===== src/rtl/int_arb_pkg.sv =====
// Shared types and constants for the interrupt arbiter between the I/O page and the CPU.
package int_arb_pkg;

  typedef enum logic [2:0] {
    ST_IDLE = 3'd0,
    ST_REQ  = 3'd1,
    ST_ACK  = 3'd2,
    ST_VEC  = 3'd3,
    ST_HOLD = 3'd4
  } arb_state_e;

  localparam int unsigned PSW_PRI_LSB = 5;
  localparam int unsigned ACK_W       = 8;

  function automatic logic [ACK_W-1:0] level_onehot(input logic [2:0] lvl);
    return ACK_W'(1) << lvl;
  endfunction

endpackage


===== src/rtl/int_prio_enc.sv =====
// Picks the highest requesting level strictly above the priority threshold; level 0 never wins.
module int_prio_enc
  import int_arb_pkg::*;
(
  input  logic [ACK_W-1:0] mask_i,
  input  logic [2:0]       thresh_i,
  output logic             any_valid_o,
  output logic [2:0]       level_o
);

  // Ascending scan so the last hit, the highest level, is what remains.
  always_comb begin
    any_valid_o = 1'b0;
    level_o     = '0;
    for (int unsigned n = 1; n < ACK_W; n++) begin
      if (mask_i[n] && (n > 32'(thresh_i))) begin
        any_valid_o = 1'b1;
        level_o     = 3'(n);
      end
    end
  end

endmodule


===== src/rtl/int_arb.sv =====
// Interrupt arbiter: filters I/O page requests against PSW priority, raises one request to the
// CPU, acknowledges the winner on take, presents the captured vector, then holds off.
module int_arb
  import int_arb_pkg::*;
#(
  parameter int unsigned HOLDOFF = 2,
  parameter int unsigned PRI_LSB = PSW_PRI_LSB
) (
  input  logic             clk,
  input  logic             reset,
  input  logic [ACK_W-1:0] interrupt_ipl,
  input  logic [7:0]       vector,
  input  logic [15:0]      psw,
  input  logic             cpu_int_take,
  output logic [ACK_W-1:0] ack_ipl,
  output logic             cpu_int_req,
  output logic [2:0]       cpu_int_ipl,
  output logic [7:0]       cpu_int_vector,
  output logic             cpu_vec_valid
);

  arb_state_e       state_q, state_d;
  logic [ACK_W-1:0] ack_q, ack_d;
  logic             req_q, req_d;
  logic [2:0]       ipl_q, ipl_d;
  logic [7:0]       vec_q, vec_d;
  logic             vvalid_q, vvalid_d;
  logic [3:0]       cnt_q, cnt_d;

  logic             any_valid;
  logic [2:0]       win_level;
  logic [2:0]       psw_pri;
  logic             take_hit;
  logic             unused_psw_ok;

  assign psw_pri       = psw[PRI_LSB+2:PRI_LSB];
  assign unused_psw_ok = ^psw;
  assign take_hit      = (state_q == ST_REQ) && cpu_int_take;

  int_prio_enc u_prio_enc (
    .mask_i      (interrupt_ipl),
    .thresh_i    (psw_pri),
    .any_valid_o (any_valid),
    .level_o     (win_level)
  );

  always_ff @(posedge clk or posedge reset) begin
    if (reset) begin
      state_q  <= ST_IDLE;
      ack_q    <= '0;
      req_q    <= 1'b0;
      ipl_q    <= '0;
      vec_q    <= '0;
      vvalid_q <= 1'b0;
      cnt_q    <= '0;
    end else begin
      state_q  <= state_d;
      ack_q    <= ack_d;
      req_q    <= req_d;
      ipl_q    <= ipl_d;
      vec_q    <= vec_d;
      vvalid_q <= vvalid_d;
      cnt_q    <= cnt_d;
    end
  end

  always_comb begin
    state_d = state_q;
    unique case (state_q)
      ST_IDLE: if (any_valid) state_d = ST_REQ;
      ST_REQ: begin
        // A take beats a same-cycle withdraw.
        if (cpu_int_take)    state_d = ST_ACK;
        else if (!any_valid) state_d = ST_IDLE;
      end
      ST_ACK:  state_d = ST_VEC;
      ST_VEC:  state_d = ST_HOLD;
      ST_HOLD: if (cnt_q == 4'd1) state_d = ST_IDLE;
      default: state_d = ST_IDLE;
    endcase
  end

  always_comb begin
    req_d    = (state_d == ST_REQ);
    ipl_d    = (state_d == ST_REQ) ? win_level : ipl_q;
    // Acknowledge the level the CPU saw on its request lines, not the same-cycle winner.
    ack_d    = take_hit ? level_onehot(ipl_q) : '0;
    vec_d    = take_hit ? vector : vec_q;
    vvalid_d = (state_q == ST_ACK);
    cnt_d    = cnt_q;
    if (state_q == ST_VEC)       cnt_d = 4'(HOLDOFF);
    else if (state_q == ST_HOLD) cnt_d = cnt_q - 4'd1;
  end

  assign ack_ipl        = ack_q;
  assign cpu_int_req    = req_q;
  assign cpu_int_ipl    = ipl_q;
  assign cpu_int_vector = vec_q;
  assign cpu_vec_valid  = vvalid_q;

endmodule

===== config.mk =====
export PLATFORM = ihp-sg13g2
export DESIGN_NAME = int_arb
export DESIGN_NICKNAME = d
export VERILOG_FILES = /design/src/rtl/int_arb_pkg.sv /design/src/rtl/int_prio_enc.sv /design/src/rtl/int_arb.sv
export SDC_FILE = /design/constraint.sdc
export NUM_CORES = 1
export LEC_CHECK = 0
export ABC_AREA = 1
export BUFFER_PORTS_ARGS = -buffer_cell sg13g2_buf_4
export CORE_MARGIN = 20
export CORE_UTILIZATION = 47
export DETAILED_ROUTE_END_ITERATION = 12
export GPL_TIMING_DRIVEN = 1
export MAX_ROUTING_LAYER = Metal4
export PLACE_DENSITY = 0.88
export SLEW_MARGIN = 30
export SYNTH_ARGS = -nofsm -noshare
export SYNTH_HDL_FRONTEND = slang
export SYNTH_SLANG_ARGS = --single-unit

===== constraint.sdc =====
create_clock -name clk -period 1.85 [get_ports clk]
set_input_delay 0.185 -clock clk [delete_from_list [all_inputs] [get_ports clk]]
set_output_delay 0.185 -clock clk [all_outputs]
set_load 0.005 [all_outputs]

==> out/metrics.yaml, run 1 <==
yosysTopAreaCellShare_pct: 61.9
synth_area_leaders: "dfrbpq_1, mux2_1, nand2_1, inv_1, nor3_1"
final_cell_mix: "buf_4, dfrbpq_1, inv_1, nand2_1, nor3_1"
antenna_left: 0
ys_ff_latch: 28
cts_tree: "built"
total_power_uw: 1860
fp.dieH_um: 109
drv_slew: 0
crit_start: "state_q[2]"
tns_ns: 0
grt_max_degree: 9
p_int_uw: 1450
metal2_length_um: 2250
hp-class: "input port to register"
holdPathStages: 2
layout.cells.most_common: "buf_4"
finalCriticalPeriod_ns: 1.17
dr_wl_metal3_um: 1760
max_stage_delay_ns: 0.28
io_buffers: 41
antennaDiodeCount: 0
multi_input_area_um2: 715
rsz0062_at_grt: "false"
drv_fanout: 0
well_tap_count: 0
clk_pin_slew_ns: 0.07
core_um2: 4380
rows: 17
area_growth_pct: 29.6
cpLargestDelayFamily: "simple AND/OR/NAND/NOR gates"
crit_type: "register to register"
r2r_cells: 4
irDropWorstVdd_mv: 3.87
end_kind: "register"
die_w_um: 109
place_ws_ns: 0.698
ios: 56
tightest_slew_ns: 0.268
synth_area_um2: 2220
cp.arrival_ns: 1.26
htree_levels: 2
clk_latency_ns: 0.20
regArea_um2: 1370
crit_chain: "nor2_1, nor2b_1, buf_1, mux2_1"
metal4_usage_pct: 0
grt_pass1_wl_um: 6440
cts.sinks: 28
rrSetupSlack_ns: 0.68
dp_hpwl_um: 3420
dieArea_um2: 11800
grt_use_metal3_pct: 7.38
fmax_mhz: 858
period_share_pct: 63.0
cts_made_buffers: 5
synth_warnings: 1
worstPathRequired_ns: 1.95
slew_headroom_pct: 89.3
vias_per_cell: 5.43
cpMaxStageDelayCell: "nor2b_1"
swShare_pct: 22.2
wl_per_cell_um: 23.2
start_util_pct: 50.6
min_from: "vector[4]"
use_metal2_pct: 13.2
syn_nets: 160
cp-start-kind: "register"
place.gp.congestion: 0.701
drc: 0
antenna_found_initial: 0
worst-path-buf-inv: 1
power_switching_uw: 413
drt_pass1_iterations: 4
p_per_area_nw_per_um2: 648
whs_ns: 0.161
routed_wl_um: 4040
synth.yosys.seq_area_share_pct: 61.9
syn_inst: 125
cts_hold_buf: 0
synth_area_leader_cell: "dfrbpq_1"
drtIter0Drc: 68
syn_avg_cell_area_um2: 17.7
clockBufferDepth: 2
cts_setup_buffers: 0
track_usage_pct: 6.92
fin_nets: 211
grt_pass1_vias: 947
cap_viol_max_count: 0
worstReg2RegStart: "state_q[2]"
vias: 945
rr_endpoint: "cpu_int_vector[6]"
p_clk_share_pct: 8.9
grt_overflow_total: 0
finClkSkew_ns: 0.00722
status: "finished clean"
drive_above_1_share_pct: 29.3
ctsResizeCount: 0
route.metal4.wl_um: 30
crit_fanout: 6
final.setup.worst_slack_ns: 0.685
setup_viol: 0
p_comb_share_pct: 27.4
grt-busiest-layer: "Metal2"
power_frac_seq_pct: 63.7
ys_types: 16
filler_cell_count: 208
leakagePower_uw: 0.116
hold_end: "cpu_int_vector[4]"
hold_viol: 0
root_buffer: "buf_2"
[power by group through the flow]
stage | sequential, uW | clock [uW] | combinational, uW
2_1_floorplan | 1180 | 0 | 247
3_3_place_gp | 1190 | 0 | 493
3_5_place_dp | 1200 | 0 | 513
4_1_cts | 1190 | 169 | 517
5_1_grt | 1200 | 183 | 563
6_report | 1190 | 166 | 510
[registers in the layout, indices dropped and copies added (netlist names)]
name            count
cpu_int_req         1
ack_ipl             8
state_q             3
cpu_vec_valid       1
cnt_q               4
cpu_int_ipl         3
cpu_int_vector      8
[cells by family (layout without fill, tap and decap cells)]
logic type	after synthesis	count (layout)	synth area share (%)
multiplexers	8	8	6.55
buffers and inverters	22	71	5.81
flip-flops	28	28	61.9
AND/OR/NAND/NOR	58	58	22.0
AO/OA/AOI/OAI	9	9	3.69
[cells in the mapped netlist (all sizes together)]
master and n:
a21oi 3, and2 1, buf 1, dfrbpq 28
inv 21, mux2 8, nand2 23, nand2b 3
nand3 8, nand3b 1, nor2 9, nor2b 2
nor3 11, o21ai 6
[per-layer routing]
metal	vias up	share of wire [%]
Metal1	524	-
Metal2	417	56
Metal3	4	43
Metal4	0	0.74
Metal5	-	0
[final cells by class]
class | instances | share of cell area, %
clock buffers | 5 | 1.58
inverters | 21 | 3.98
multi-input cells | 75 | 24.9
flip-flops and latches | 28 | 47.8
repair buffers | 45 | 21.8
[per-stage QoR]
step	util, %	instances	instance area, um2
global route	65.6	174	2870
floorplan	-	125	2220
finish	65.6	174	2870
detailed placement	64.5	169	2830
CTS	65.6	174	2870
global placement	64.5	169	2830
[worst max path at each step]
stage | endpoint | slack [ns] | cells past startpoint
floorplan | ack_ipl[0] | 0.97 | 1
global route | cpu_int_vector[6] | 0.59 | 4
global placement | cpu_int_vector[2] | 0.77 | 5
detailed placement | cpu_int_vector[6] | 0.70 | 4
CTS | cpu_int_vector[6] | 0.69 | 4
finish | cpu_int_vector[6] | 0.68 | 4
Note: power is estimated with default switching activity, not from simulation.
==> inputs of run 2 (changes only) <==
clock period = 1.1 ns   (was 1.85 ns; I/O delays follow)
==> out/metrics.yaml, run 2 (synthesis results as in run 1) <==
layout.cells.most_common: "buf_4"
start_util_pct: 50.6  # unchanged
instances_no_fill: 175  # +0.57%
tightest_slew_ns: 0.258  # -0.0103 ns
leakagePower_uw: 0.115  # -0.51%
irDropWorstVdd_mv: 5.66  # +47%
cts_hold_buf: 0  # unchanged
fin_nets: 212  # +0.47%
track_usage_pct: 6.59  # -0.34 points
hold_viol: 0  # unchanged
core_um2: 4380  # unchanged
grt_overflow_total: 0  # unchanged
total_power_uw: 3120  # +67%
cts_made_buffers: 5  # unchanged
placedCellCount: 170  # +0.59%
crit_end: "cpu_int_vector[7]"
clk_latency_ns: 0.21  # about the same
r2r_cells: 4  # unchanged
clockBufferDepth: 2  # unchanged
ios: 56  # unchanged
crit_start: "state_q[2]"
finalCriticalPeriod_ns: 0.958  # -0.207 ns
slew_headroom_pct: 89.7  # +0.41 points
tns_ns: 0  # unchanged
cp-start-kind: "register"
cap_viol_max_count: 0  # unchanged
drt_pass1_iterations: 4  # unchanged
cts_setup_buffers: 0  # unchanged
crit_chain: "nor2_1, nor2b_1, buf_2, mux2_1"
rows: 17  # unchanged
place.gp.congestion: 0.700  # -0.26%
setup_viol: 0  # unchanged
fp.dieH_um: 109  # unchanged
rr_endpoint: "cpu_int_vector[7]"
finClkSkew_ns: 0.0111  # +0.00386 ns
well_tap_count: 0  # unchanged
p_per_area_nw_per_um2: 1080  # +67%
rrSetupSlack_ns: 0.14  # -0.54 ns
cts.sinks: 28  # unchanged
drtIter0Drc: 34  # -50%
root_buffer: "buf_2"
worstPathRequired_ns: 1.19  # -0.76 ns
dieArea_um2: 11800  # unchanged
crit_fanout: 6  # unchanged
antenna_found_initial: 0  # unchanged
final_cell_mix: "buf_4, dfrbpq_1, inv_1, nand2_1, nor3_1"
wl_per_cell_um: 22.1  # -5.0%
rsz0062_at_grt: "false"
vias_per_cell: 5.41  # -0.36%
antennaDiodeCount: 0  # unchanged
ctsResizeCount: 0  # unchanged
final_util_pct: 65.8  # +0.21 points
cpMaxStageDelayCell: "dfrbpq_1"
cp.arrival_ns: 1.05  # -0.21 ns
grt_max_degree: 9  # unchanged
drv_fanout: 0  # unchanged
end_kind: "register"
crit_type: "register to register"
routed_wl_um: 3860  # -4.4%
die_w_um: 109  # unchanged
period_share_pct: 87.1  # +24 points
drc: 0  # unchanged
htree_levels: 2  # unchanged
drive_above_1_share_pct: 29.7  # +0.40 points
fmax_mhz: 1040  # +22%
status: "finished clean"
max_stage_delay_ns: 0.22  # -0.06 ns
io_buffers: 41  # unchanged
drv_slew: 0  # unchanged
dp_hpwl_um: 3220  # -5.7%
worstReg2RegStart: "state_q[2]"
area_growth_pct: 30.1
vias: 947  # +0.21%
antenna_left: 0  # unchanged
cts_tree: "built"
hp-class: "input port to register"
grt_pass1_vias: 934  # -1.4%
grt_pass1_wl_um: 6130  # -4.9%
clk_pin_slew_ns: 0.08  # about the same
## run 2: cell types whose count changed in the layout (fill, tap and decap cells not counted)
| cell | before | now |
|---|---|---|
| buf_2 | 6 | 7 |
## run 2: worst min path at each step
stage,from,cells past startpoint,slack [ns],end
floorplan,vector[0],1,0.24,cpu_int_vector[0]
global placement,state_q[0],1,0.27,cpu_vec_valid
detailed placement,state_q[0],1,0.29,cpu_vec_valid
CTS,vector[0],2,0.09,cpu_int_vector[0]
global route,vector[0],2,0.07,cpu_int_vector[0]
finish,vector[0],2,0.09,cpu_int_vector[0]
## run 2: layer usage
| metal | track usage (%) | wire length (um) | up-vias |
|---|---|---|---|
| Metal5 | - | 0 | - |
| Metal4 | 0 | 24 | 0 |
| Metal3 | 7.44 | 1780 | 8 |
| Metal2 | 12.0 | 2060 | 417 |
| Metal1 | - | - | 522 |
## run 2: worst max-delay path: cells and delay by family (launching register included)
family | cells | cell delay [ns]
flops | 1 | 0.22
simple gates | 2 | 0.26
mux | 1 | 0.18
buf+inv | 1 | 0.17
## run 2: cell type report
cell class	count	area (um2)
inverters	21	114
repair buffers	46	635
multi-input cells	75	715
fillers	215	1500
clock buffers	5	45.4
flip-flops and latches	28	1370
## run 2: power breakdown
part | internal, uW | total (uW) | switching [uW]
Combinational | 506 | 851 | 345
Sequential | 1840 | 1980 | 140
Clock | 91.6 | 280 | 189
## run 2: through the flow
step | hold slack [ns] | area (um2) | setup WS, ns
detailed placement | 0.290 | 2840 | 0.170
finish | 0.0939 | 2880 | 0.142
global placement | 0.272 | 2840 | 0.196
CTS | 0.0890 | 2880 | 0.140
floorplan | 0.239 | 2220 | 0.289
global route | 0.0688 | 2880 | 0.0619
==> inputs of run 3 (changes only) <==
ABC_CLOCK_PERIOD_IN_PS = 1100   (was not set)
CELL_PAD_IN_SITES_DETAIL_PLACEMENT = 0   (was not set)
CELL_PAD_IN_SITES_GLOBAL_PLACEMENT = 1   (was not set)
CORE_UTILIZATION = 30   (was 47)
PLACE_DENSITY = 0.76   (was 0.88)
==> out/metrics.yaml, run 3 (synthesis results as in run 1) <==
crit_fanout: 8  # +2
grt_pass1_vias: 1005  # +7.6%
rsz0062_at_grt: "false"
ctsResizeCount: 0  # unchanged
hp-class: "input port to register"
cpLargestDelayFamily: "simple AND/OR/NAND/NOR gates"
crit_chain: "nor2_1, nor2b_1, buf_2, mux2_1"
filler_cell_count: 464  # +120%
cts.sinks: 28  # unchanged
drc: 0  # unchanged
cts_setup_buffers: 0  # unchanged
p_clk_share_pct: 11.2  # +2.2 points
vias_per_cell: 5.26  # -2.7%
die_w_um: 126  # +16%
status: "finished clean"
p_comb_share_pct: 26.3  # -1.0 points
crit_type: "register to register"
layout.cells.most_common: "buf_4"
tightest_slew_ns: 0.267  # +0.00906 ns
rows: 22  # +5
power_switching_uw: 669  # -0.75%
tns_ns: 0  # unchanged
start_util_pct: 31.2  # -19 points
wl_per_cell_um: 22.8  # +3.3%
cap_viol_max_count: 0  # unchanged
fin_nets: 211  # -0.47%
drv_fanout: 0  # unchanged
grt_pass1_wl_um: 6360  # +3.8%
place.gp.congestion: 0.676  # -3.4%
finalCriticalPeriod_ns: 0.972  # +0.0143 ns
p_int_uw: 2530  # +3.4%
well_tap_count: 0  # unchanged
worst-path-stages: 4  # unchanged
swShare_pct: 20.9  # -0.69 points
max_stage_delay_ns: 0.20  # -0.02 ns
end_kind: "register"
cp.arrival_ns: 1.05  # about the same
track_usage_pct: 5.02  # -1.6 points
final_util_pct: 40.8  # -25 points
antennaDiodeCount: 0  # unchanged
dp_hpwl_um: 3300  # +2.5%
r2r_cells: 4  # unchanged
cts_tree: "built"
slew_headroom_pct: 89.3  # -0.36 points
clk_pin_slew_ns: 0.05  # -0.03 ns
core_um2: 7110  # +62%
drv_slew: 0  # unchanged
vias: 916  # -3.3%
worstPathRequired_ns: 1.18  # about the same
antenna_found_initial: 0  # unchanged
period_share_pct: 88.4  # +1.3 points
antenna_left: 0  # unchanged
dieArea_um2: 15900  # +34%
fmax_mhz: 1030  # -1.5%
drt_pass1_iterations: 4  # unchanged
setup_viol: 0  # unchanged
ios: 56  # unchanged
io_buffers: 41  # unchanged
drive_above_1_share_pct: 29.3  # -0.40 points
grt_overflow_total: 0  # unchanged
hold_viol: 0  # unchanged
cpMaxStageDelayCell: "dfrbpq_1"
p_per_area_nw_per_um2: 1100  # +1.9%
clk_latency_ns: 0.19  # -0.02 ns
finClkSkew_ns: 0.00495  # -0.00613 ns
irDropWorstVdd_mv: 7.94  # +40%
cts_hold_buf: 0  # unchanged
drtIter0Drc: 61  # +79%
leakagePower_uw: 0.276  # +140%
final_cell_mix: "buf_4, dfrbpq_1, inv_1, nand2_1, nor3_1"
grt_max_degree: 9  # unchanged
power_frac_seq_pct: 62.5  # -1.2 points
clockBufferDepth: 2  # unchanged
fp.dieH_um: 126  # +16%
holdPathStages: 2  # unchanged
cp-start-kind: "register"
routed_wl_um: 3960  # +2.7%
root_buffer: "buf_4"
cts_made_buffers: 5  # unchanged
htree_levels: 2  # unchanged
worst-path-buf-inv: 1  # unchanged
area_growth_pct: 30.9
## run 3: cell count changes in the layout (fill, tap and decap cells not counted), sizes merged
cell	delta
buf	-1
## run 3: layer usage
metal | vias up | routed length [um] | GRT usage, %
Metal2 | 388 | 2300 | 9.79
Metal5 | - | 0 | -
Metal3 | 4 | 1650 | 5.21
Metal4 | 0 | 7 | 0
Metal1 | 524 | - | -
## run 3: worst paths after layout
kind,endpoint,from,slack [ns]
hold reg to reg,cpu_vec_valid,state_q[0],0.28
hold / removal,cpu_int_vector[4],vector[4],0.11
setup reg to reg,cpu_int_vector[6],state_q[2],0.13
min in group asynchronous,cpu_int_req,reset,0.24
max in group asynchronous,cpu_int_vector[5],reset,0.56
setup / recovery,cpu_int_vector[6],state_q[2],0.13
## run 3: metrics by stage
step / total power (uW) / area [um2] / instances / worst slack (ns) / hold slack (ns)
4_1_cts: 3240 / 2900 / 174 / 0.103 / 0.101
3_5_place_dp: 2880 / 2830 / 169 / 0.118 / 0.270
5_1_grt: 3370 / 2900 / 174 / 0.0139 / 0.0906
6_report: 3190 / 2900 / 174 / 0.128 / 0.106
3_3_place_gp: 2850 / 2830 / 169 / 0.133 / 0.271
2_1_floorplan: 2400 / 2220 / 125 / 0.289 / 0.239
## run 3: power groups by stage
stage | combinational, uW | sequential, uW | clock [uW]
detailed placement | 857 | 2020 | 0
global placement | 836 | 2010 | 0
floorplan | 416 | 1990 | 0
global route | 939 | 2030 | 400
finish | 839 | 2000 | 359
CTS | 862 | 2000 | 371
## run 3: area by class of cell
type / count / area, um2 / share of cell area (%)
sequential: 28 / 1370 / 47.3
multi-input combinational: 75 / 715 / 24.7
timing repair buffer: 45 / 626 / 21.6
inverter: 21 / 114 / 3.94
clock buffer: 5 / 72.6 / 2.50
